This run uses the IHP SG13G2 PDK with a modified .lib file. The gates' delay, capacitance and power values were changed, so the results differ from those of the original IHP SG13G2. The other PDK files (.lef, .gds, wire RC) are unchanged.

`config.mk`:
```
export PLATFORM = ihp-sg13g2
export DESIGN_NAME = syrup_mem_arbiter
export DESIGN_NICKNAME = d
export VERILOG_FILES = /design/src/rtl/syrup_mem_arbiter.sv
export SDC_FILE = /design/constraint.sdc
export NUM_CORES = 1
export LEC_CHECK = 0
export CORE_ASPECT_RATIO = 0.75
export CORE_MARGIN = 20
export CORE_UTILIZATION = 32
export DETAILED_ROUTE_END_ITERATION = 12
export DONT_BUFFER_PORTS = 1
export GPL_ROUTABILITY_DRIVEN = 0
export GPL_TIMING_DRIVEN = 0
export LIB_FILES = /design/modified/sg13g2_stdcell_typ_1p20V_25C.lib
export MAX_ROUTING_LAYER = Metal4
export PLACE_DENSITY = 0.55
export SYNTH_ARGS = -nofsm -noshare
export SYNTH_HDL_FRONTEND = slang
export SYNTH_SLANG_ARGS = --single-unit
export TNS_END_PERCENT = 5
```
`constraint.sdc`:
```
create_clock -name CLK -period 1.45 [get_ports CLK]
set_input_delay 0 -clock CLK [delete_from_list [all_inputs] [get_ports CLK]]
set_output_delay 0 -clock CLK [all_outputs]
set_load 0.005 [all_outputs]
```
`src/rtl/syrup_mem_arbiter.sv`:
```
// syrup_mem_arbiter
// Round-robin arbiter that lets NUM_PORTS requesters share one single-port
// SyrupMemory1P. One request is accepted per cycle. The accepted access is
// registered onto the memory pins one cycle later. Each read carries its port
// index through a READ_LATENCY-deep tag pipeline, which routes MEM_Q back to
// the requester.
//
// Ports
//   CLK, RST     rising-edge clock; synchronous active-high reset
//   REQ_VALID    per-port request
//   REQ_WE       per-port type (1 = write, 0 = read)
//   REQ_ADDR     per-port address, port i at [i*ADDR_WIDTH +: ADDR_WIDTH]
//   REQ_D        per-port write data, packed like REQ_ADDR
//   REQ_READY    one-hot grant (combinational)
//   RESP_VALID   one-hot read-data strobe
//   RESP_Q       shared read data, qualified by RESP_VALID
//   MEM_*        SyrupMemory1P interface
module syrup_mem_arbiter #(
    parameter int unsigned NUM_PORTS    = 4,
    parameter int unsigned ADDR_WIDTH   = 24,
    parameter int unsigned DATA_WIDTH   = 32,
    parameter int unsigned READ_LATENCY = 1
) (
    input  logic                             CLK,
    input  logic                             RST,
    input  logic [NUM_PORTS-1:0]             REQ_VALID,
    input  logic [NUM_PORTS-1:0]             REQ_WE,
    input  logic [NUM_PORTS*ADDR_WIDTH-1:0]  REQ_ADDR,
    input  logic [NUM_PORTS*DATA_WIDTH-1:0]  REQ_D,
    output logic [NUM_PORTS-1:0]             REQ_READY,
    output logic [NUM_PORTS-1:0]             RESP_VALID,
    output logic [DATA_WIDTH-1:0]            RESP_Q,
    output logic [ADDR_WIDTH-1:0]            MEM_ADDR,
    output logic [DATA_WIDTH-1:0]            MEM_D,
    output logic                             MEM_WE,
    output logic                             MEM_RE,
    input  logic [DATA_WIDTH-1:0]            MEM_Q
);

    localparam int unsigned PTR_W = $clog2(NUM_PORTS);

    logic [PTR_W-1:0]      r_ptr;
    logic [ADDR_WIDTH-1:0] r_mem_addr;
    logic [DATA_WIDTH-1:0] r_mem_d;
    logic                  r_mem_we;
    logic                  r_mem_re;
    logic [PTR_W-1:0]      r_issue_tag;
    logic [READ_LATENCY-1:0] r_pipe_vld;
    logic [PTR_W-1:0]      r_pipe_tag [READ_LATENCY];

    logic                  w_accept;
    logic [PTR_W-1:0]      w_gnt_idx;
    logic [PTR_W-1:0]      w_ptr_next;
    logic                  w_resp_vld;

    // First valid port at or above r_ptr, wrapping around.
    always_comb begin
        logic [PTR_W-1:0] v_idx;
        w_accept  = 1'b0;
        w_gnt_idx = '0;
        v_idx     = '0;
        for (int unsigned k = 0; k < NUM_PORTS; k++) begin
            v_idx = PTR_W'((32'(r_ptr) + k) % NUM_PORTS);
            if (!w_accept && REQ_VALID[v_idx]) begin
                w_accept  = 1'b1;
                w_gnt_idx = v_idx;
            end
        end
        if (RST) begin
            w_accept = 1'b0;
        end
    end

    assign w_ptr_next = PTR_W'((32'(w_gnt_idx) + 32'd1) % NUM_PORTS);
    assign REQ_READY  = w_accept ? (NUM_PORTS'(1) << w_gnt_idx) : '0;

    always_ff @(posedge CLK) begin
        if (RST) begin
            r_ptr       <= '0;
            r_mem_addr  <= '0;
            r_mem_d     <= '0;
            r_mem_we    <= 1'b0;
            r_mem_re    <= 1'b0;
            r_issue_tag <= '0;
            r_pipe_vld  <= '0;
            for (int unsigned k = 0; k < READ_LATENCY; k++) begin
                r_pipe_tag[k] <= '0;
            end
        end else begin
            if (w_accept) begin
                r_ptr       <= w_ptr_next;
                r_mem_addr  <= REQ_ADDR[w_gnt_idx*ADDR_WIDTH +: ADDR_WIDTH];
                r_mem_d     <= REQ_D[w_gnt_idx*DATA_WIDTH +: DATA_WIDTH];
                r_mem_we    <= REQ_WE[w_gnt_idx];
                r_mem_re    <= ~REQ_WE[w_gnt_idx];
                r_issue_tag <= w_gnt_idx;
            end else begin
                r_mem_we    <= 1'b0;
                r_mem_re    <= 1'b0;
            end
            // Stage 0 is loaded in the MEM_RE cycle, so the last stage lines up
            // with MEM_Q READ_LATENCY cycles later.
            r_pipe_vld[0] <= r_mem_re;
            r_pipe_tag[0] <= r_issue_tag;
            for (int unsigned k = 1; k < READ_LATENCY; k++) begin
                r_pipe_vld[k] <= r_pipe_vld[k-1];
                r_pipe_tag[k] <= r_pipe_tag[k-1];
            end
        end
    end

    // Outputs are forced quiet for the whole time RST is high, not only after
    // the first reset edge.
    assign w_resp_vld = r_pipe_vld[READ_LATENCY-1] & ~RST;
    assign RESP_VALID = w_resp_vld ? (NUM_PORTS'(1) << r_pipe_tag[READ_LATENCY-1]) : '0;
    assign RESP_Q     = w_resp_vld ? MEM_Q : '0;
    assign MEM_ADDR   = RST ? '0 : r_mem_addr;
    assign MEM_D      = RST ? '0 : r_mem_d;
    assign MEM_WE     = r_mem_we & ~RST;
    assign MEM_RE     = r_mem_re & ~RST;

endmodule
```
`ihp-sg13g2_excerpts/config.mk`:
```
# Some lines of ihp-sg13g2/config.mk
# The design's config.mk overrides what is set with ?=.
export DONT_USE_CELLS += \
sg13g2_lgcp_1 \
sg13g2_sighold \
sg13g2_slgcp_1 \
sg13g2_dfrbp_2
export CORE_MARGIN ?= 17.5
export PLACE_DENSITY ?= 0.65
export MIN_ROUTING_LAYER    ?= Metal2
export MAX_ROUTING_LAYER    ?= Metal5
```
`ihp-sg13g2_excerpts/tech.lef`:
```
# Some lines of ihp-sg13g2/lef/sg13g2_tech.lef
LAYER Metal1
  TYPE ROUTING ;
  DIRECTION HORIZONTAL ;
  PITCH 0.42 ;
  WIDTH 0.16 ;
END Metal1
LAYER Metal2
  TYPE ROUTING ;
  DIRECTION VERTICAL ;
  PITCH 0.48 ;
  WIDTH 0.20 ;
END Metal2
LAYER Metal3
  TYPE ROUTING ;
  DIRECTION HORIZONTAL ;
  PITCH 0.42 ;
  WIDTH 0.20 ;
END Metal3
LAYER Metal4
  TYPE ROUTING ;
  DIRECTION VERTICAL ;
  PITCH 0.48 ;
  WIDTH 0.20 ;
END Metal4
LAYER Metal5
  TYPE ROUTING ;
  DIRECTION HORIZONTAL ;
  PITCH 0.42 ;
  WIDTH 0.20 ;
END Metal5
# Some lines of ihp-sg13g2/lef/sg13g2_stdcell.lef
SITE CoreSite
  CLASS CORE ;
  SIZE 0.48 BY 3.78 ;
END CoreSite
```
`ihp-sg13g2_excerpts/setRC.tcl`:
```
# Some lines of ihp-sg13g2/setRC.tcl
# kohm/um and pF/um, for estimates until the routed wires are extracted.
set_layer_rc -layer Metal2 -resistance 2.53519E-03 -capacitance 1.69121E-04
set_layer_rc -layer Metal3 -resistance 1.54329E-03 -capacitance 1.82832E-04
set_layer_rc -layer Metal4 -resistance 6.31424E-04 -capacitance 1.66454E-04
set_layer_rc -layer Metal5 -resistance 6.84051E-04 -capacitance 8.57431E-05
set_wire_rc -signal -resistance 2.07259E-03 -capacitance 1.73072E-04
set_wire_rc -clock -resistance 2.48603E-03 -capacitance 1.44812E-04
```
`ihp-sg13g2_excerpts/modified/cells.lib`:
```
/* modified .lib (not the original values) */
/* An excerpt, not the whole library; the values are the modified ones that the flow read. Cells:
   for some kinds of gate, the type with the most total area after synthesis of run 1. It also
   covers part of the worst setup path after layout of run 1. Delay tables are given for some arcs
   of that path, cut to the rows and columns near its slews and loads. Further tables are examples,
   with their first few index points only. Other cells, attributes and tables are omitted. */
/* /design/modified/sg13g2_stdcell_typ_1p20V_25C.lib (modified) */
library (sg13g2_stdcell_typ_1p20V_25C) {
  delay_model : table_lookup;
  capacitive_load_unit (1,pf);
  leakage_power_unit : "1pW";
  time_unit : "1ns";
  voltage_unit : "1V";
  nom_voltage : 1.2;
  power_lut_template (POWER_7x7ds1) {
    variable_1 : input_transition_time;
    variable_2 : total_output_net_capacitance;
  }
  lu_table_template (TIMING_DELAY_7x7ds1) {
    variable_1 : input_net_transition;
    variable_2 : total_output_net_capacitance;
  }
  power_lut_template (passive_POWER_7x1ds1) {
    variable_1 : input_transition_time;
  }
  cell (sg13g2_a21oi_1) {
    area : 9.072;
    pin (Y) {
      direction : "output";
      function : "!((A1*A2)+B1)";
      max_capacitance : 0.3;
      timing () {
        related_pin : "A1";
        timing_sense : negative_unate;
        timing_type : combinational;
        cell_fall (TIMING_DELAY_7x7ds1) {
          index_1 ("0.0186, 0.0966");
          index_2 ("0.001, 0.0234");
          values ( \
            "0.0398821, 0.13562", \
            "0.0693189, 0.17805" \
          );
        }
      }
    }
    pin (A1) {
      direction : "input";
      capacitance : 0.00241114;
    }
    pin (A2) {
      direction : "input";
      capacitance : 0.00243959;
    }
    pin (B1) {
      direction : "input";
      capacitance : 0.00230263;
    }
  }
  cell (sg13g2_a221oi_1) {
    area : 14.5152;
    cell_leakage_power : 66.2995;
    pin (Y) {
      direction : "output";
      function : "!((A1*A2)+(B1*B2)+C1)";
      max_capacitance : 0.3;
    }
    pin (A1) {
      direction : "input";
      capacitance : 0.00237324;
    }
    pin (A2) {
      direction : "input";
      capacitance : 0.00240198;
    }
    pin (B1) {
      direction : "input";
      capacitance : 0.00233962;
    }
    pin (B2) {
      direction : "input";
      capacitance : 0.00241647;
    }
    pin (C1) {
      direction : "input";
      capacitance : 0.00228472;
    }
  }
  cell (sg13g2_and2_1) {
    area : 9.072;
    cell_leakage_power : 107.336;
    pin (X) {
      direction : "output";
      function : "(A*B)";
      max_capacitance : 0.3;
      timing () {
        related_pin : "A";
        timing_sense : positive_unate;
        timing_type : combinational;
        cell_rise (TIMING_DELAY_7x7ds1) {
          index_1 ("0.0186, 0.0966");
          index_2 ("0.001, 0.0234");
          values ( \
            "0.0722643, 0.147239", \
            "0.107351, 0.183387" \
          );
        }
      }
    }
    pin (A) {
      direction : "input";
      capacitance : 0.00180522;
    }
    pin (B) {
      direction : "input";
      capacitance : 0.00180065;
    }
  }
  cell (sg13g2_buf_1) {
    area : 7.2576;
    cell_leakage_power : 40.8173;
    pin (X) {
      direction : "output";
      function : "A";
      max_capacitance : 0.3;
    }
    pin (A) {
      direction : "input";
      capacitance : 0.00169754;
    }
  }
  cell (sg13g2_buf_16) {
    area : 45.36;
    pin (X) {
      direction : "output";
      function : "A";
      max_capacitance : 4.8;
      timing () {
        related_pin : "A";
        timing_sense : positive_unate;
        timing_type : combinational;
        cell_rise (TIMING_DELAY_7x7ds1) {
          index_1 ("0.0186, 0.0966");
          index_2 ("0.001, 0.3744");
          values ( \
            "0.0458951, 0.106552", \
            "0.0767602, 0.138396" \
          );
        }
      }
    }
    pin (A) {
      direction : "input";
      capacitance : 0.0127874;
    }
  }
  cell (sg13g2_buf_8) {
    area : 23.5872;
    pin (X) {
      direction : "output";
      function : "A";
      max_capacitance : 2.4;
      timing () {
        related_pin : "A";
        timing_sense : positive_unate;
        timing_type : combinational;
        cell_rise (TIMING_DELAY_7x7ds1) {
          index_1 ("0.0186, 0.0966, 0.174");
          index_2 ("0.001, 0.1872");
          values ( \
            "0.0458137, 0.105543", \
            "0.0768164, 0.13751", \
            "0.0969863, 0.15929" \
          );
        }
      }
    }
    pin (A) {
      direction : "input";
      capacitance : 0.00642433;
    }
  }
  cell (sg13g2_dfrbpq_1) {
    area : 48.9888;
    cell_leakage_power : 199.101;
    pin (Q) {
      direction : "output";
      function : "IQ";
      max_capacitance : 0.3;
      timing () {
        related_pin : "CLK";
        timing_sense : non_unate;
        timing_type : rising_edge;
        cell_rise (TIMING_DELAY_7x7ds1) {
          index_1 ("0.0186, 0.0966, 0.174");
          index_2 ("0.001, 0.0234, 0.039");
          values ( \
            "0.181322, 0.257005, 0.307252", \
            "0.224904, 0.301254, 0.351635", \
            "0.25468, 0.33089, 0.381258" \
          );
        }
      }
    }
    pin (CLK) {
      direction : "input";
      capacitance : 0.00254811;
      internal_power () {
        rise_power (passive_POWER_7x1ds1) {
          index_1 ("0.0186, 0.0966");
          values ( \
            "0.0124829, 0.0120464" \
          );
        }
      }
    }
    pin (D) {
      direction : "input";
      capacitance : 0.00130605;
    }
    pin (RESET_B) {
      direction : "input";
      capacitance : 0.00467973;
    }
    ff (IQ,IQN) {
      clear : "RESET_B'";
      clocked_on : "CLK";
      next_state : "D";
    }
  }
  cell (sg13g2_inv_1) {
    area : 5.4432;
    cell_leakage_power : 30.8716;
    pin (Y) {
      direction : "output";
      function : "!(A)";
      max_capacitance : 0.3;
      timing () {
        related_pin : "A";
        timing_sense : negative_unate;
        timing_type : combinational;
        cell_rise (TIMING_DELAY_7x7ds1) {
          index_1 ("0.0186, 0.0966, 0.174");
          index_2 ("0.001, 0.0234, 0.039");
          values ( \
            "0.0164518, 0.0679175, 0.10251", \
            "0.0318667, 0.101903, 0.137874", \
            "0.0395674, 0.128824, 0.16899" \
          );
        }
      }
    }
    pin (A) {
      direction : "input";
      capacitance : 0.00215059;
    }
  }
  cell (sg13g2_mux4_1) {
    area : 38.1024;
    cell_leakage_power : 385.929;
    pin (X) {
      direction : "output";
      function : "(A0*(!S0*!S1))+(A1*(S0*!S1))+(A2*(!S0*S1))+(A3*(S0*S1))";
      max_capacitance : 0.3;
      timing () {
        related_pin : "A0";
        timing_sense : positive_unate;
        timing_type : combinational;
        cell_rise (TIMING_DELAY_7x7ds1) {
          index_1 ("0.0186, 0.0966");
          index_2 ("0.001, 0.0234, 0.039");
          values ( \
            "0.147118, 0.232377, 0.280492", \
            "0.182377, 0.267781, 0.315914" \
          );
        }
      }
    }
    pin (A0) {
      direction : "input";
      capacitance : 0.00205898;
    }
    pin (A1) {
      direction : "input";
      capacitance : 0.00204221;
    }
    pin (A2) {
      direction : "input";
      capacitance : 0.00205798;
    }
    pin (A3) {
      direction : "input";
      capacitance : 0.00210368;
    }
    pin (S0) {
      direction : "input";
      capacitance : 0.0061041;
    }
    pin (S1) {
      direction : "input";
      capacitance : 0.00371336;
    }
  }
  cell (sg13g2_nand3b_1) {
    area : 12.7008;
    cell_leakage_power : 82.0596;
    pin (Y) {
      direction : "output";
      function : "!(!A_N*B*C)";
      max_capacitance : 0.3;
      timing () {
        related_pin : "A_N";
        timing_sense : positive_unate;
        timing_type : combinational;
        cell_rise (TIMING_DELAY_7x7ds1) {
          index_1 ("0.0186, 0.0966");
          index_2 ("0.001, 0.0234, 0.039");
          values ( \
            "0.04173, 0.09082, 0.123752", \
            "0.0671437, 0.116715, 0.149758" \
          );
        }
      }
      internal_power () {
        related_pin : "C";
        rise_power (POWER_7x7ds1) {
          index_1 ("0.0186, 0.0966");
          index_2 ("0.001, 0.0234");
          values ( \
            "0.0024205, 0.00243735", \
            "0.00221816, 0.00233457" \
          );
        }
      }
    }
    pin (A_N) {
      direction : "input";
      capacitance : 0.00220033;
    }
    pin (B) {
      direction : "input";
      capacitance : 0.00294336;
    }
    pin (C) {
      direction : "input";
      capacitance : 0.00295994;
    }
  }
  cell (sg13g2_nor2b_1) {
    area : 9.072;
    cell_leakage_power : 105.509;
    pin (Y) {
      direction : "output";
      function : "!(A+!B_N)";
      max_capacitance : 0.3;
      timing () {
        related_pin : "A";
        timing_sense : negative_unate;
        timing_type : combinational;
        cell_rise (TIMING_DELAY_7x7ds1) {
          index_1 ("0.0186, 0.0966, 0.174");
          index_2 ("0.001, 0.0234, 0.039");
          values ( \
            "0.0406203, 0.193301, 0.296994", \
            "0.0669922, 0.233864, 0.337689", \
            "0.0812087, 0.272322, 0.377785" \
          );
        }
      }
    }
    pin (A) {
      direction : "input";
      capacitance : 0.00298195;
    }
    pin (B_N) {
      direction : "input";
      capacitance : 0.00231125;
    }
  }
  cell (sg13g2_o21ai_1) {
    area : 9.072;
    cell_leakage_power : 63.32;
    pin (Y) {
      direction : "output";
      function : "!((A1+A2)*B1)";
      max_capacitance : 0.3;
      timing () {
        related_pin : "A1";
        timing_sense : negative_unate;
        timing_type : combinational;
        cell_rise (TIMING_DELAY_7x7ds1) {
          index_1 ("0.0186, 0.0966");
          index_2 ("0.001, 0.0234");
          values ( \
            "0.0688467, 0.230336", \
            "0.0982087, 0.263713" \
          );
        }
      }
      internal_power () {
        related_pin : "B1";
        rise_power (POWER_7x7ds1) {
          index_1 ("0.0186, 0.0966, 0.174");
          index_2 ("0.001, 0.0234, 0.039");
          values ( \
            "0.0012083, 0.00157471, 0.00156927", \
            "0.00109887, 0.00140631, 0.00143412", \
            "0.00120466, 0.00130311, 0.00140039" \
          );
        }
      }
    }
    pin (A1) {
      direction : "input";
      capacitance : 0.00320297;
    }
    pin (A2) {
      direction : "input";
      capacitance : 0.00317357;
    }
    pin (B1) {
      direction : "input";
      capacitance : 0.00304915;
    }
  }
  cell (sg13g2_or3_1) {
    area : 12.7008;
    cell_leakage_power : 99.9769;
    pin (X) {
      direction : "output";
      function : "(A+B+C)";
      max_capacitance : 0.3;
      timing () {
        related_pin : "A";
        timing_sense : positive_unate;
        timing_type : combinational;
        cell_fall (TIMING_DELAY_7x7ds1) {
          index_1 ("0.0186, 0.0966");
          index_2 ("0.001, 0.0234");
          values ( \
            "0.166206, 0.259886", \
            "0.199966, 0.29384" \
          );
        }
      }
    }
    pin (A) {
      direction : "input";
      capacitance : 0.00243858;
    }
    pin (B) {
      direction : "input";
      capacitance : 0.00237597;
    }
    pin (C) {
      direction : "input";
      capacitance : 0.0022589;
    }
  }
  cell (sg13g2_tiehi) {
    area : 7.2576;
    cell_leakage_power : 31.9364;
    pin (L_HI) {
      direction : "output";
      function : "1";
    }
  }
  cell (sg13g2_xnor2_1) {
    area : 14.5152;
    cell_leakage_power : 138.285;
    pin (Y) {
      direction : "output";
      function : "!(A^B)";
      max_capacitance : 0.3;
      timing () {
        related_pin : "A";
        timing_sense : non_unate;
        timing_type : combinational;
        cell_rise (TIMING_DELAY_7x7ds1) {
          index_1 ("0.0186, 0.0966, 0.174");
          index_2 ("0.001, 0.0234, 0.039");
          values ( \
            "0.0614676, 0.210649, 0.312272", \
            "0.0925897, 0.246999, 0.349033", \
            "0.111923, 0.278395, 0.381311" \
          );
        }
      }
    }
    pin (A) {
      direction : "input";
      capacitance : 0.00489096;
    }
    pin (B) {
      direction : "input";
      capacitance : 0.00442683;
    }
  }
}
```
(results with the modified .lib)
Yosys cells after proc, flatten, opt, wreduce, memory -nomap -nowiden:

Memories as Yosys holds them, arrays and structs flattened.
Cells that the tools add are included.

* bits in registers: 63
* RAM bits: 2
* input bits: 266
* output and inout port bits: 98
* memories: 1

* add/sub/neg operators: 4
* multiply operators: 1
* magnitude comparators: 5
* shift operators: 4
* mux-type cells: 29
* bitwise logic cells: 6
* reductions and logical operators: 8

Memories
* r_pipe_tag: words 1, bits a word 2, rd ports 1, clocked after memory_dff 0, write ports 1, RTL line 49 `logic [PTR_W-1:0] r_pipe_tag [READ_LATENCY];`

Operators with widths (count)
* $shiftx A128 B8 Y32: 1
* $shiftx A96 B8 Y24: 1
* $mux W32: 2
* $mux W24: 1
* $lt A2 B3 Y1 const B: 5
* $mux W1: 14
* $bmux W1 S2: 5
* $mux W2: 5
* $mux W4: 2
* $shl A1 B2 Y4 const A: 2
* $add A2 B1 Y2 const B: 2
* $add A2 B2 Y2 const B: 2
* $mul A2 B2 Y4 const B: 1
* $reduce_or A2 Y1: 2
* $and A1 B1 Y1: 3
* $logic_and A1 B1 Y1: 3
* $logic_not A1 Y1: 3
* $not A1 Y1: 3

Longest topological paths before layout:

Gate-level depths: netlist of run 1.

* word-level depth: 15
* gate-level depth with buffers: 10
* gate-level depth less buffers: 5

Worst setup path before layout of run 1:

OpenSTA, ideal clock, no wires.

* path type: register to register
* start: reg r_ptr[1]
* end: reg r_mem_addr[0]
* setup time: 0.144 ns
* arrival: 1.024 ns
* data required time: 1.306 ns
* path slack: 0.282 ns
* stages on the path, launching flop included: 11
* path buffers: 5
* period minus slack after synthesis: 1.168 ns
* cell sequence: dfrbpq_1 > buf_2 > nand2_1 > a221oi_1 > buf_1 > buf_4 > buf_2 > buf_1 > nand3b_1 > a21oi_1 > or3_1

* longest elaborated chain between the ends: 14

Ends and longest elaborated chain
* start, declared: RTL line 42 `logic [PTR_W-1:0] r_ptr;`
* start signal, assigned: RTL line 91 `r_ptr <= w_ptr_next;`
* parallel branches: the longest is 14 deep, another holds $mul A2 B2 Y4
* end signal, assigned: RTL line 92 `r_mem_addr <= REQ_ADDR[w_gnt_idx*ADDR_WIDTH +: ADDR_WIDTH];`
* end, declared: RTL line 43 `logic [ADDR_WIDTH-1:0] r_mem_addr;`

Several ways; the timed one is not identified. The select of a mux whose other input is x is not followed.
A chain may end at the register's enable or synchronous reset.

Worst setup path after layout of run 1:

* start: reg r_ptr[1]
* end: reg r_mem_d[26]

* longest elaborated chain between the ends: 13

Ends and longest elaborated chain
* parallel branches: the longest is 13 deep, another holds $add A2 B1 Y2
* end signal, assigned: RTL line 93 `r_mem_d <= REQ_D[w_gnt_idx*DATA_WIDTH +: DATA_WIDTH];`
* end, declared: RTL line 44 `logic [DATA_WIDTH-1:0] r_mem_d;`

Several ways; the timed one is not identified. The select of a mux whose other input is x is not followed.

Use of the excerpt's cells after synthesis of run 1:

Instances and area
* dfrbpq_1: count 65, total area 3184.3 µm²
* nand3b_1: count 112, total area 1422.5 µm²
* o21ai_1: count 113, total area 1025.1 µm²
* a221oi_1: count 58, total area 841.9 µm²
* and2_1: count 91, total area 825.6 µm²
* or3_1: count 56, total area 711.2 µm²
* nor2b_1: count 65, total area 589.7 µm²
* buf_1: count 81, total area 587.9 µm²
* a21oi_1: count 51, total area 462.7 µm²
* buf_8: count 7, total area 165.1 µm²
* buf_16: count 2, total area 90.7 µm²
* mux4_1: count 1, total area 38.1 µm²
* inv_1: count 4, total area 21.8 µm²
* xnor2_1: count 1, total area 14.5 µm²
* tiehi: count 1, total area 7.3 µm²
* other types (13): count 42, total area 446.3 µm²
* total: count 750, total area 10434.6 µm²

Slew, load and delay along the final worst setup path of run 1:

Loads are pin plus wire capacitance. Wire resistance can move a delay away from a plain table lookup.

* path type: register to register
* clock arrival at the launching flip-flop: 0.2052 ns

Arcs
* dfrbpq_1: pins CLK -> Q, transitions rise -> rise, input wire delay 0.0000 ns, input transition 0.0203 ns, fanout 1, load capacitance 0.0077 pF, arc delay 0.2048 ns
* buf_8: pins A -> X, transitions rise -> rise, input wire delay 0.0001 ns, input transition 0.0478 ns, fanout 7, load capacitance 0.0302 pF, arc delay 0.0668 ns
* nand2_2: pins A -> Y, transitions rise -> fall, input wire delay 0.0004 ns, input transition 0.0237 ns, fanout 2, load capacitance 0.0089 pF, arc delay 0.0354 ns
* a221oi_1: pins B2 -> Y, transitions fall -> rise, input wire delay 0.0001 ns, input transition 0.0290 ns, fanout 1, load capacitance 0.0039 pF, arc delay 0.1381 ns
* buf_2: pins A -> X, transitions rise -> rise, input wire delay 0.0000 ns, input transition 0.1177 ns, fanout 2, load capacitance 0.0114 pF, arc delay 0.0954 ns
* buf_8: pins A -> X, transitions rise -> rise, input wire delay 0.0002 ns, input transition 0.0310 ns, fanout 3, load capacitance 0.0294 pF, arc delay 0.0597 ns
* buf_16: pins A -> X, transitions rise -> rise, input wire delay 0.0005 ns, input transition 0.0228 ns, fanout 8, load capacitance 0.0573 pF, arc delay 0.0564 ns
* buf_8: pins A -> X, transitions rise -> rise, input wire delay 0.0011 ns, input transition 0.0226 ns, fanout 3, load capacitance 0.0267 pF, arc delay 0.0555 ns
* buf_8: pins A -> X, transitions rise -> rise, input wire delay 0.0001 ns, input transition 0.0215 ns, fanout 8, load capacitance 0.0552 pF, arc delay 0.0640 ns
* buf_2: pins A -> X, transitions rise -> rise, input wire delay 0.0006 ns, input transition 0.0322 ns, fanout 3, load capacitance 0.0178 pF, arc delay 0.0724 ns
* buf_4: pins A -> X, transitions rise -> rise, input wire delay 0.0004 ns, input transition 0.0383 ns, fanout 8, load capacitance 0.0303 pF, arc delay 0.0862 ns
* nand3b_1: pins A_N -> Y, transitions rise -> rise, input wire delay 0.0003 ns, input transition 0.0376 ns, fanout 1, load capacitance 0.0030 pF, arc delay 0.0523 ns
* a21oi_1: pins A1 -> Y, transitions rise -> fall, input wire delay 0.0000 ns, input transition 0.0344 ns, fanout 1, load capacitance 0.0104 pF, arc delay 0.0871 ns
* or3_1: pins A -> X, transitions fall -> fall, input wire delay 0.0001 ns, input transition 0.0818 ns, fanout 1, load capacitance 0.0029 pF, arc delay 0.2014 ns

* arrival: 1.4845 ns
* data required time: 1.5201 ns
* path slack: 0.0356 ns

(results with the modified .lib)
==> results of run 1 <==
per-stage QoR:
step,setup slack (ns),utilization (%),instances
2_1_floorplan,0.282,-,814
3_3_place_gp,-0.115,34.6,814
3_5_place_dp,-0.382,36.6,901
4_1_cts,-0.0139,40.2,933
5_1_grt,0.00294,41.3,938
6_report,0.0356,41.3,938
worst register-to-register path, stage by stage, from the launching register on:
cell and delay (ns):
sg13g2_dfrbpq_1 0.20, sg13g2_buf_8 0.07, sg13g2_nand2_2 0.04, sg13g2_a221oi_1 0.14
sg13g2_buf_2 0.10, sg13g2_buf_8 0.06, sg13g2_buf_16 0.06, sg13g2_buf_8 0.06
sg13g2_buf_8 0.06, sg13g2_buf_2 0.07, sg13g2_buf_4 0.09, sg13g2_nand3b_1 0.05
sg13g2_a21oi_1 0.09, sg13g2_or3_1 0.20
synthesized netlist by cell type (all sizes together):
cell	instances	area, um2
a21oi	61	608
nand2	5	36.3
dfrbpq	65	3180
nor4	1	21.8
nor2b	65	590
a21o	1	12.7
o21ai	113	1030
or3	56	711
or2	1	9.07
and2	91	826
xnor2	1	14.5
or4	1	14.5
a221oi	58	842
nor2	8	61.7
mux4	1	38.1
and3	1	12.7
buf	97	913
nand2b	4	36.3
tiehi	1	7.26
inv	4	21.8
nor3	3	27.2
nand3b	112	1420
cell families (layout without fill, tap and decap cells):
family	count (synthesis)	in the layout	synth area share [%]
buf+inv	101	225	8.95
compound gates	233	233	23.8
other cells	1	65	0.0696
mux	1	1	0.365
xor+xnor	1	1	0.139
simple gates	348	348	36.1
flops	65	65	30.5
power groups by stage:
stage / Combinational, W / Sequential (W) / Clock (W)
after floorplan: 0.00110 / 0.00334 / 0
after global placement: 0.00158 / 0.00337 / 0
after detailed placement: 0.00172 / 0.00338 / 0
after CTS: 0.00177 / 0.00336 / 0.00204
after global routing: 0.00205 / 0.00338 / 0.00213
final: 0.00185 / 0.00336 / 0.00201
sequential cells by signal, indices dropped and copies added, names as in the netlist:
name and count:
r_mem_d 32, r_mem_addr 24, r_issue_tag 2, r_pipe_tag 2, r_ptr 2, r_mem_re 1, r_mem_we 1, r_pipe_vld 1
repair_timing:
action / CTS / global route
hold endpoints to repair: 1 / 0
setup buffers: 0 / 3
pin swaps: 9 / 18
resized for setup: 46 / 56
hold buffers: 1 / 0
setup endpoints to repair: 57 / 52
how the worst min path moves through the flow:
stage | from | to | slack, ns | cells after the start
floorplan | MEM_Q[0] | RESP_Q[0] | 0.06 | 1
global placement | MEM_Q[16] | RESP_Q[16] | 0.08 | 1
detailed placement | MEM_Q[24] | RESP_Q[24] | 0.07 | 1
CTS | REQ_VALID[0] | r_issue_tag[1]$_SDFFE_PP0P_ | 0.01 | 3
global route | REQ_D[46] | r_mem_d[14]$_SDFFE_PP0P_ | 0.04 | 3
finish | REQ_VALID[0] | r_issue_tag[1]$_SDFFE_PP0P_ | 0.02 | 3
final cells by class:
type | instances | area, um2
tie | 65 | 472
buffer | 96 | 1020
sequential | 65 | 3180
clock buffer | 32 | 967
fill | 2051 | 18500
multi-input combinational | 583 | 6340
inverter | 4 | 21.8
timing repair buffer | 93 | 991
cell usage in the layout, fill, tap and decap left out, types with 2 or more instances in the layout:
cell	synthesis	layout
sg13g2_a21oi_1	51	47
sg13g2_a21oi_2	10	14
sg13g2_a221oi_1	58	58
sg13g2_and2_1	91	91
sg13g2_buf_1	81	122
sg13g2_buf_16	2	19
sg13g2_buf_2	6	29
sg13g2_buf_4	1	25
sg13g2_buf_8	7	25
sg13g2_dfrbpq_1	65	65
sg13g2_inv_1	4	4
sg13g2_nand2_1	5	4
sg13g2_nand2b_1	4	4
sg13g2_nand3b_1	112	112
sg13g2_nor2_1	7	6
sg13g2_nor2_2	1	2
sg13g2_nor2b_1	65	65
sg13g2_nor3_1	3	3
sg13g2_o21ai_1	113	113
sg13g2_or3_1	56	56
sg13g2_tiehi	1	65
per-layer routing:
layer   share of wire (%)  GRT usage (%)  wire length (um)  vias to the layer above
Metal2                 47           23.7             19100                     2957
Metal4                2.0          0.215               821                        0
Metal5                  0              -                 0                        -
Metal1                  -              -                 -                     3062
Metal3                 51           19.6             21200                      151
==> out/results.env, run 1 <==
RESULT_OF_THE_RUN='complete, but fails checks'
VIOLATIONS_IN_THE_FINAL_REPORTS='max-fanout violations'
POWER_CONSUMPTION_W=0.00722
DETAILED_PLACE.AREA_UM2=11500
SETUP.WORST_PATH.END_CLASS='register'
CLOCK_LATENCY_NS=0.21
FMAX_MHz=707
CRITICAL_PATH_BUF_INV_COUNT=8
INITIALDRTVIOLATIONCOUNT=345
REGTOREGSTARTPOINT='r_ptr[1]$_SDFFE_PP0P_'
CPMAXSTAGEDELAYCELL='sg13g2_dfrbpq_1'
CTS_SINKS=65
WORSTPATHCELLLIST='buf_8 -> nand2_2 -> a221oi_1 -> buf_2 -> buf_8 -> buf_16 -> buf_8 -> buf_8 -> buf_2 -> buf_4 -> nand3b_1 -> a21oi_1 -> or3_1'
CRIT_START='r_ptr[1]$_SDFFE_PP0P_'
SETUP.WORST_PATH.CLASS='reg -> reg'
POST_ROUTE_CELLS_DRIVE_ABOVE_1_SHARE_PCT=12.5
WORST_MARGIN_SLEW_NS=0.417
CAP_VIOLATIONS=0
FIRST_PASS_GRT_WIRE_LENGTH_UM=56300
FP.COREAREA_UM2=31500
WORST_HOLD_PATH_TYPE='in -> reg'
DETAIL_ROUTE.WIRELENGTH_UM=41100
CLK_ROOT_BUFFER_CELL='sg13g2_buf_8'
FLOORPLAN.ROWS=40
DIEWIDTH_UM=249
FINALCRITPERIODSHARE_PCT=97.5
REMAINING_DRC_ERRORS=0
FINAL_HOLD_VIOL_COUNT=0
DP_HPWL_UM=35300
P_SW_W=0.00188
YOSYS_WARNINGS=1
REGISTER_CLOCK_PIN_SLEW_ON_THE_REPORTED_WORST_SETUP_AND_HOLD_PATHS_NS=0.02
FLOORPLAN.DIE.HEIGHT_UM=196
MINIMUM_SETUP_SLACK_AMONG_REG_TO_REG_PATHS_NS=0.04
FIN_HOLD_WS_NS=0.0192
SEQUENTIALPOWERSHARE_PCT=46.6
INTERNAL_POWER_W=0.00534
POWER_FRAC_CLOCK_PCT=27.9
WORST_PATH_MOST_REPEATED_CELL='sg13g2_buf_8'
SYNTH_SEQ_AREA_SHARE_PCT=30.5
NUMBER_OF_ANTENNA_VIOLATIONS_AT_THE_FIRST_CHECK_IN_GLOBAL_ROUTING=0
VIA_COUNT=6170
POWERDENSITY_nW_PER_UM2=556
DIE_OUTLINE_AREA_UM2=48800
POST-ROUTE-MIN-PERIOD_NS=1.41
FIRST_GLOBAL_VIAS=6446
CTS_BUFFERS=17
WORSTPATHMAXFANOUT=8
TRACK_USAGE_PCT=14.9
FF2FF_PATH_DEPTH=13
GRT.OVERFLOW.TOTAL=0
FINAL_NETS=1191
CRIT_CELLS=13
ROUTED_WIRE_LENGTH_PER_INSTANCE_UM=43.8
IO-PIN-COUNT=364
NUMPORTBUFFERS=0
POSTSYNTHAREAPERCELL_UM2=13.9
CRIT_PATH_MAX_INCR_DELAY_NS=0.20
CRIT_PATH_END='r_mem_d[26]$_SDFFE_PP0P_'
WORST_SLEW_MARGIN_REL_PCT=83.4
FINALSETUPVIOLATIONS=0
TIMING.CRITICAL_PATH.REQUIRED_NS=1.52
GRT_MAX_DEGREE=17
SYNTH_CELLS=750
SYNTH.FF_LATCH_COUNT=65
TIMING.CLOCK.SKEW_NS=0.00828
FINAL-MAX-SLEW-VIOLATION-COUNT=0
FINALSETUPTNS_NS=0
SYNTH_AREA_UM2=10400
NETSWITCHINGFRACTION_PCT=26.0
VIAS_PER_CELL=6.58
SYNTHTOLAYOUTAREAGROWTH_PCT=24.6
FLOORPLAN.INITIALDENSITY_PCT=33.1
CLOCKBUFFERDEPTH=2
RSZ0062_AT_GRT='no'
COMBINATIONALPOWERSHARE_PCT=25.6
FINAL_CELL_AREA_UM2=13000
DRT_PASS_1_ITERS=4
YOSYS.CELL_TYPES.COUNT=28
CRITICAL-PATH-TOP-DELAY-FAMILY='buffers and inverters'
CP.ARRIVAL_NS=1.48
POWER_LEAKAGE_nW=657
TAPCELL.INSERTED=0
ANTENNA_CELLS_INSERTED=0
ANTENNA_VIOLATING_NETS_POST_ROUTE=0
WORST_R2R_ENDPOINT='r_mem_d[26]$_SDFFE_PP0P_'
CTS_TREE='done'
CTS_HTREE_LEVELS=4
WORST_SETUP_PATH_START_KIND='register'
VDD.IR_DROP.WORST_mV=7.97
FANOUT_VIOLATIONS=1
(Power assumes the default switching activity.)
==> run 2, diff against run 1 <==
--- a/config.mk
+++ b/config.mk
@@ -5,6 +5,9 @@
 export SDC_FILE = /design/constraint.sdc
 export NUM_CORES = 1
 export LEC_CHECK = 0
+export ABC_AREA = 1
+export CELL_PAD_IN_SITES_DETAIL_PLACEMENT = 0
+export CELL_PAD_IN_SITES_GLOBAL_PLACEMENT = 2
 export CORE_ASPECT_RATIO = 0.75
 export CORE_MARGIN = 20
 export CORE_UTILIZATION = 32
@@ -14,7 +17,7 @@
 export GPL_TIMING_DRIVEN = 0
 export LIB_FILES = /design/modified/sg13g2_stdcell_typ_1p20V_25C.lib
 export MAX_ROUTING_LAYER = Metal4
-export PLACE_DENSITY = 0.55
+export PLACE_DENSITY = 0.85
 export SYNTH_ARGS = -nofsm -noshare
 export SYNTH_HDL_FRONTEND = slang
 export SYNTH_SLANG_ARGS = --single-unit
(results with the modified .lib)
==> run 2 against run 1 <==
The run still ends with max-fanout violations unresolved. Global-route usage up 0.54 points. Die area up 16%. Largest cell class is now non-clock buffers. Critical path depth up 10. Via count up 32%. Area after synthesis up 20%. Clock skew down 0.0057 ns. First-iteration DRC count up 41%. Critical endpoint is now r_mem_addr[11]$_SDFFE_PP0P_. Hold slack worse by 0.017 ns. Utilization up 9.6 points. Sequential cell count unchanged. Highest routed layer unchanged. Register-to-register slack better by 0.02 ns.
==> out/results.env, run 2 <==
FINAL_CELL_COUNT_NO_FILL=1510
FINAL_HOLD_VIOL_COUNT=0
WORSTPATHMAXFANOUT=8
CTS_TREE='done'
LAYOUT.CELLS.MOST_COMMON_LIST='sg13g2_nand2_1 (296), sg13g2_nand3_1 (236), sg13g2_dlygate4sd3_1 (213)'
VIOLATIONS_IN_THE_FINAL_REPORTS='max-fanout violations'
INITIALDRTVIOLATIONCOUNT=487
WORST_MARGIN_SLEW_NS=0.244
POST-ROUTE-MIN-PERIOD_NS=1.39
FIRST_PASS_GRT_WIRE_LENGTH_UM=68800
FINAL-MAX-SLEW-VIOLATION-COUNT=0
PLACE_WORST_SETUP_SLACK_NS=-1.08
YOSYSMOSTFREQUENTCELL='sg13g2_nand2_1'
DP_HPWL_UM=38000
LARGEST_REGISTERS='r_mem_d x32, r_mem_addr x24'
SETUP.WORST_PATH.END_CLASS='register'
POST_SYNTH_MAIN_AREA_CONTRIBUTORS='sg13g2_dfrbpq_1 (25%), sg13g2_nand2_1 (19%), sg13g2_nand3_1 (17%)'
FINALSETUPTNS_NS=0
SYNTH_TOP_FLOP_CELL='sg13g2_dfrbpq_1'
WORST_SETUP_PATH_START_KIND='register'
CP.ARRIVAL_NS=1.47
RESULT_OF_THE_RUN='complete, but fails checks'
GRT_MAX_DEGREE=17
TAPCELL.INSERTED=0
YS_TOP_CELLS_BY_COUNT='sg13g2_nand2_1 (320), sg13g2_nand3_1 (236), sg13g2_inv_1 (192), sg13g2_nand2_2 (164), sg13g2_dfrbpq_1 (65)'
SYNTH_CELLS=1107
SYNTH_SEQ_AREA_SHARE_PCT=25.5
IO-PIN-COUNT=364
FINAL_NETS=1763
FINALCRITPERIODSHARE_PCT=96.1
POST_ROUTE_CELLS_DRIVE_ABOVE_1_SHARE_PCT=27.8
METAL4_LAYER_WIRE_LENGTH_IN_THE_ROUTED_DESIGN_UM=2390
FIN_HOLD_WS_NS=0.00269
GRT.OVERFLOW.TOTAL=0
YOSYS.CELL_TYPES.COUNT=19
CLOCKBUFFERDEPTH=2
CLK_ROOT_BUFFER_CELL='sg13g2_buf_8'
FIN_WS_NS=0.0570
NUMPORTBUFFERS=0
DPL.CELL_COUNT=1246
WL_METAL3_UM=22400
TIMING.CLOCK.SKEW_NS=0.00258
REGISTER_CONTAINING_THE_MOST_FLIP_FLOPS_IN_THE_FINAL_LAYOUT='r_mem_d'
FIRST_GLOBAL_VIAS=8181
LARGEST_REGISTER_FF_COUNT=32
FP.COREAREA_UM2=37900
ANTENNA_VIOLATING_NETS_POST_ROUTE=0
SETUP.WORST_PATH.CLASS='reg -> reg'
CLOCK_LATENCY_NS=0.21
SYNTHTOLAYOUTAREAGROWTH_PCT=54.2
SYNTH_TOP_AREA_CELL='sg13g2_dfrbpq_1'
YOSYS_WARNINGS=1
FMAX_MHz=718
SYNTH.FF_LATCH_COUNT=65
TRACK_USAGE_PCT=15.5
FLOORPLAN.INITIALDENSITY_PCT=33.0
CAP_VIOLATIONS=0
DIEWIDTH_UM=268
RSZ0062_AT_GRT='yes'
TIMING.CRITICAL_PATH.REQUIRED_NS=1.53
SYNTH_TOP_AREA_SHARE_PCT=25.5
ROUTED_WIRE_LENGTH_PER_INSTANCE_UM=33.1
METAL2_LENGTH_UM=25200
FLOORPLAN.DIE.HEIGHT_UM=211
CTS_BUFFERS=17
WORST_HOLD_PATH_TYPE='in -> reg'
NUMBER_OF_ANTENNA_VIOLATIONS_AT_THE_FIRST_CHECK_IN_GLOBAL_ROUTING=0
CTS_HTREE_LEVELS=4
VIAS_PER_CELL=5.41
MOSTFREQUENTLAYOUTCELL='sg13g2_nand2_1'
VIA_COUNT=8165
ANTENNA_CELLS_INSERTED=0
FINALSETUPVIOLATIONS=0
WORST_SLEW_MARGIN_REL_PCT=90.3
FANOUT_VIOLATIONS=1
DRT_PASS_1_ITERS=5
CTS_SINKS=65
DETAIL_ROUTE.WIRELENGTH_UM=49900
REGISTER_CLOCK_PIN_SLEW_ON_THE_REPORTED_WORST_SETUP_AND_HOLD_PATHS_NS=0.02
SYNTH_AREA_UM2=12500
POSTSYNTHAREAPERCELL_UM2=11.3
REMAINING_DRC_ERRORS=0
FLOORPLAN.ROWS=44
DIE_OUTLINE_AREA_UM2=56600
-- run 2: path summary, 6_finish.rpt --
check,cells past startpoint,start,slack [ns],end
worst min-delay path,6,REQ_D[80],0.003,r_mem_d[16]$_SDFFE_PP0P_
worst min register to register,2,r_mem_re$_SDFF_PP0_,0.27,r_pipe_vld$_SDFF_PP0_
worst max-delay path,23,r_ptr[0]$_SDFFE_PP0P_,0.06,r_mem_addr[11]$_SDFFE_PP0P_
worst max register to register,23,r_ptr[0]$_SDFFE_PP0P_,0.06,r_mem_addr[11]$_SDFFE_PP0P_
-- run 2: kinds of logic after synthesis --
| group | Yosys count | synth area share (%) |
|---|---|---|
| AO/OA/AOI/OAI | 3 | 0.218 |
| other | 1 | 0.0580 |
| AND/OR/NAND/NOR | 724 | 50.3 |
| buffers and inverters | 314 | 24.0 |
| flip-flops | 65 | 25.5 |
-- run 2: through the flow --
stage                     utilization, %  cell area, um2
final                               50.9           19300
after floorplan                        -           13000
after CTS                           49.1           18600
after detailed placement            35.6           13500
after global routing                50.9           19300
after global placement              34.2           13000
-- run 2: area by class of cell --
| type | count | area [um2] |
|---|---|---|
| multi-input cells | 727 | 6400 |
| fillers | 2226 | 18600 |
| tie cells | 65 | 472 |
| inverters | 241 | 1520 |
| plain buffers | 71 | 1480 |
| repair buffers | 309 | 5250 |
| flip-flops and latches | 65 | 3190 |
| clock buffers | 32 | 967 |
-- run 2: timing repair --
item | 4_1_cts | 5_1_grt
resized for setup | 129 | 86
pin swaps | 10 | 66
gates cloned | 0 | 0
setup endpoints to repair | 66 | 60
setup buffers | 12 | 8
hold buffers | 206 | 7
hold endpoints to repair | 60 | 6
-- run 2: worst max-delay path, cell delays in order (launching register included) --
cell	delay, ns
sg13g2_dfrbpq_2	0.22
sg13g2_buf_16	0.07
sg13g2_inv_16	0.02
sg13g2_buf_16	0.05
sg13g2_nand2_1	0.04
sg13g2_nand2_2	0.03
sg13g2_nand2_2	0.05
sg13g2_nand2_2	0.04
sg13g2_inv_4	0.02
sg13g2_nand3_1	0.02
sg13g2_nand3_1	0.07
sg13g2_buf_8	0.08
sg13g2_buf_16	0.06
sg13g2_inv_8	0.02
sg13g2_buf_16	0.05
sg13g2_buf_16	0.06
sg13g2_buf_8	0.06
sg13g2_buf_8	0.07
sg13g2_nand3_1	0.06
sg13g2_nand2_1	0.04
sg13g2_inv_1	0.03
sg13g2_nand2_2	0.02
sg13g2_nand2_2	0.03
sg13g2_nand2_2	0.02
-- run 2: layer usage --
layer / vias to the layer above / track usage, % / part of all wire (%)
Metal1: 4073 / - / -
Metal2: 3753 / 27.1 / 50
Metal3: 339 / 18.3 / 45
Metal4: 0 / 0.221 / 4.8
Metal5: - / - / 0
Power of run 2 is left out: the tool's default activity adds up to more than one toggle a clock period on the data nets, which glitch-free logic cannot reach.
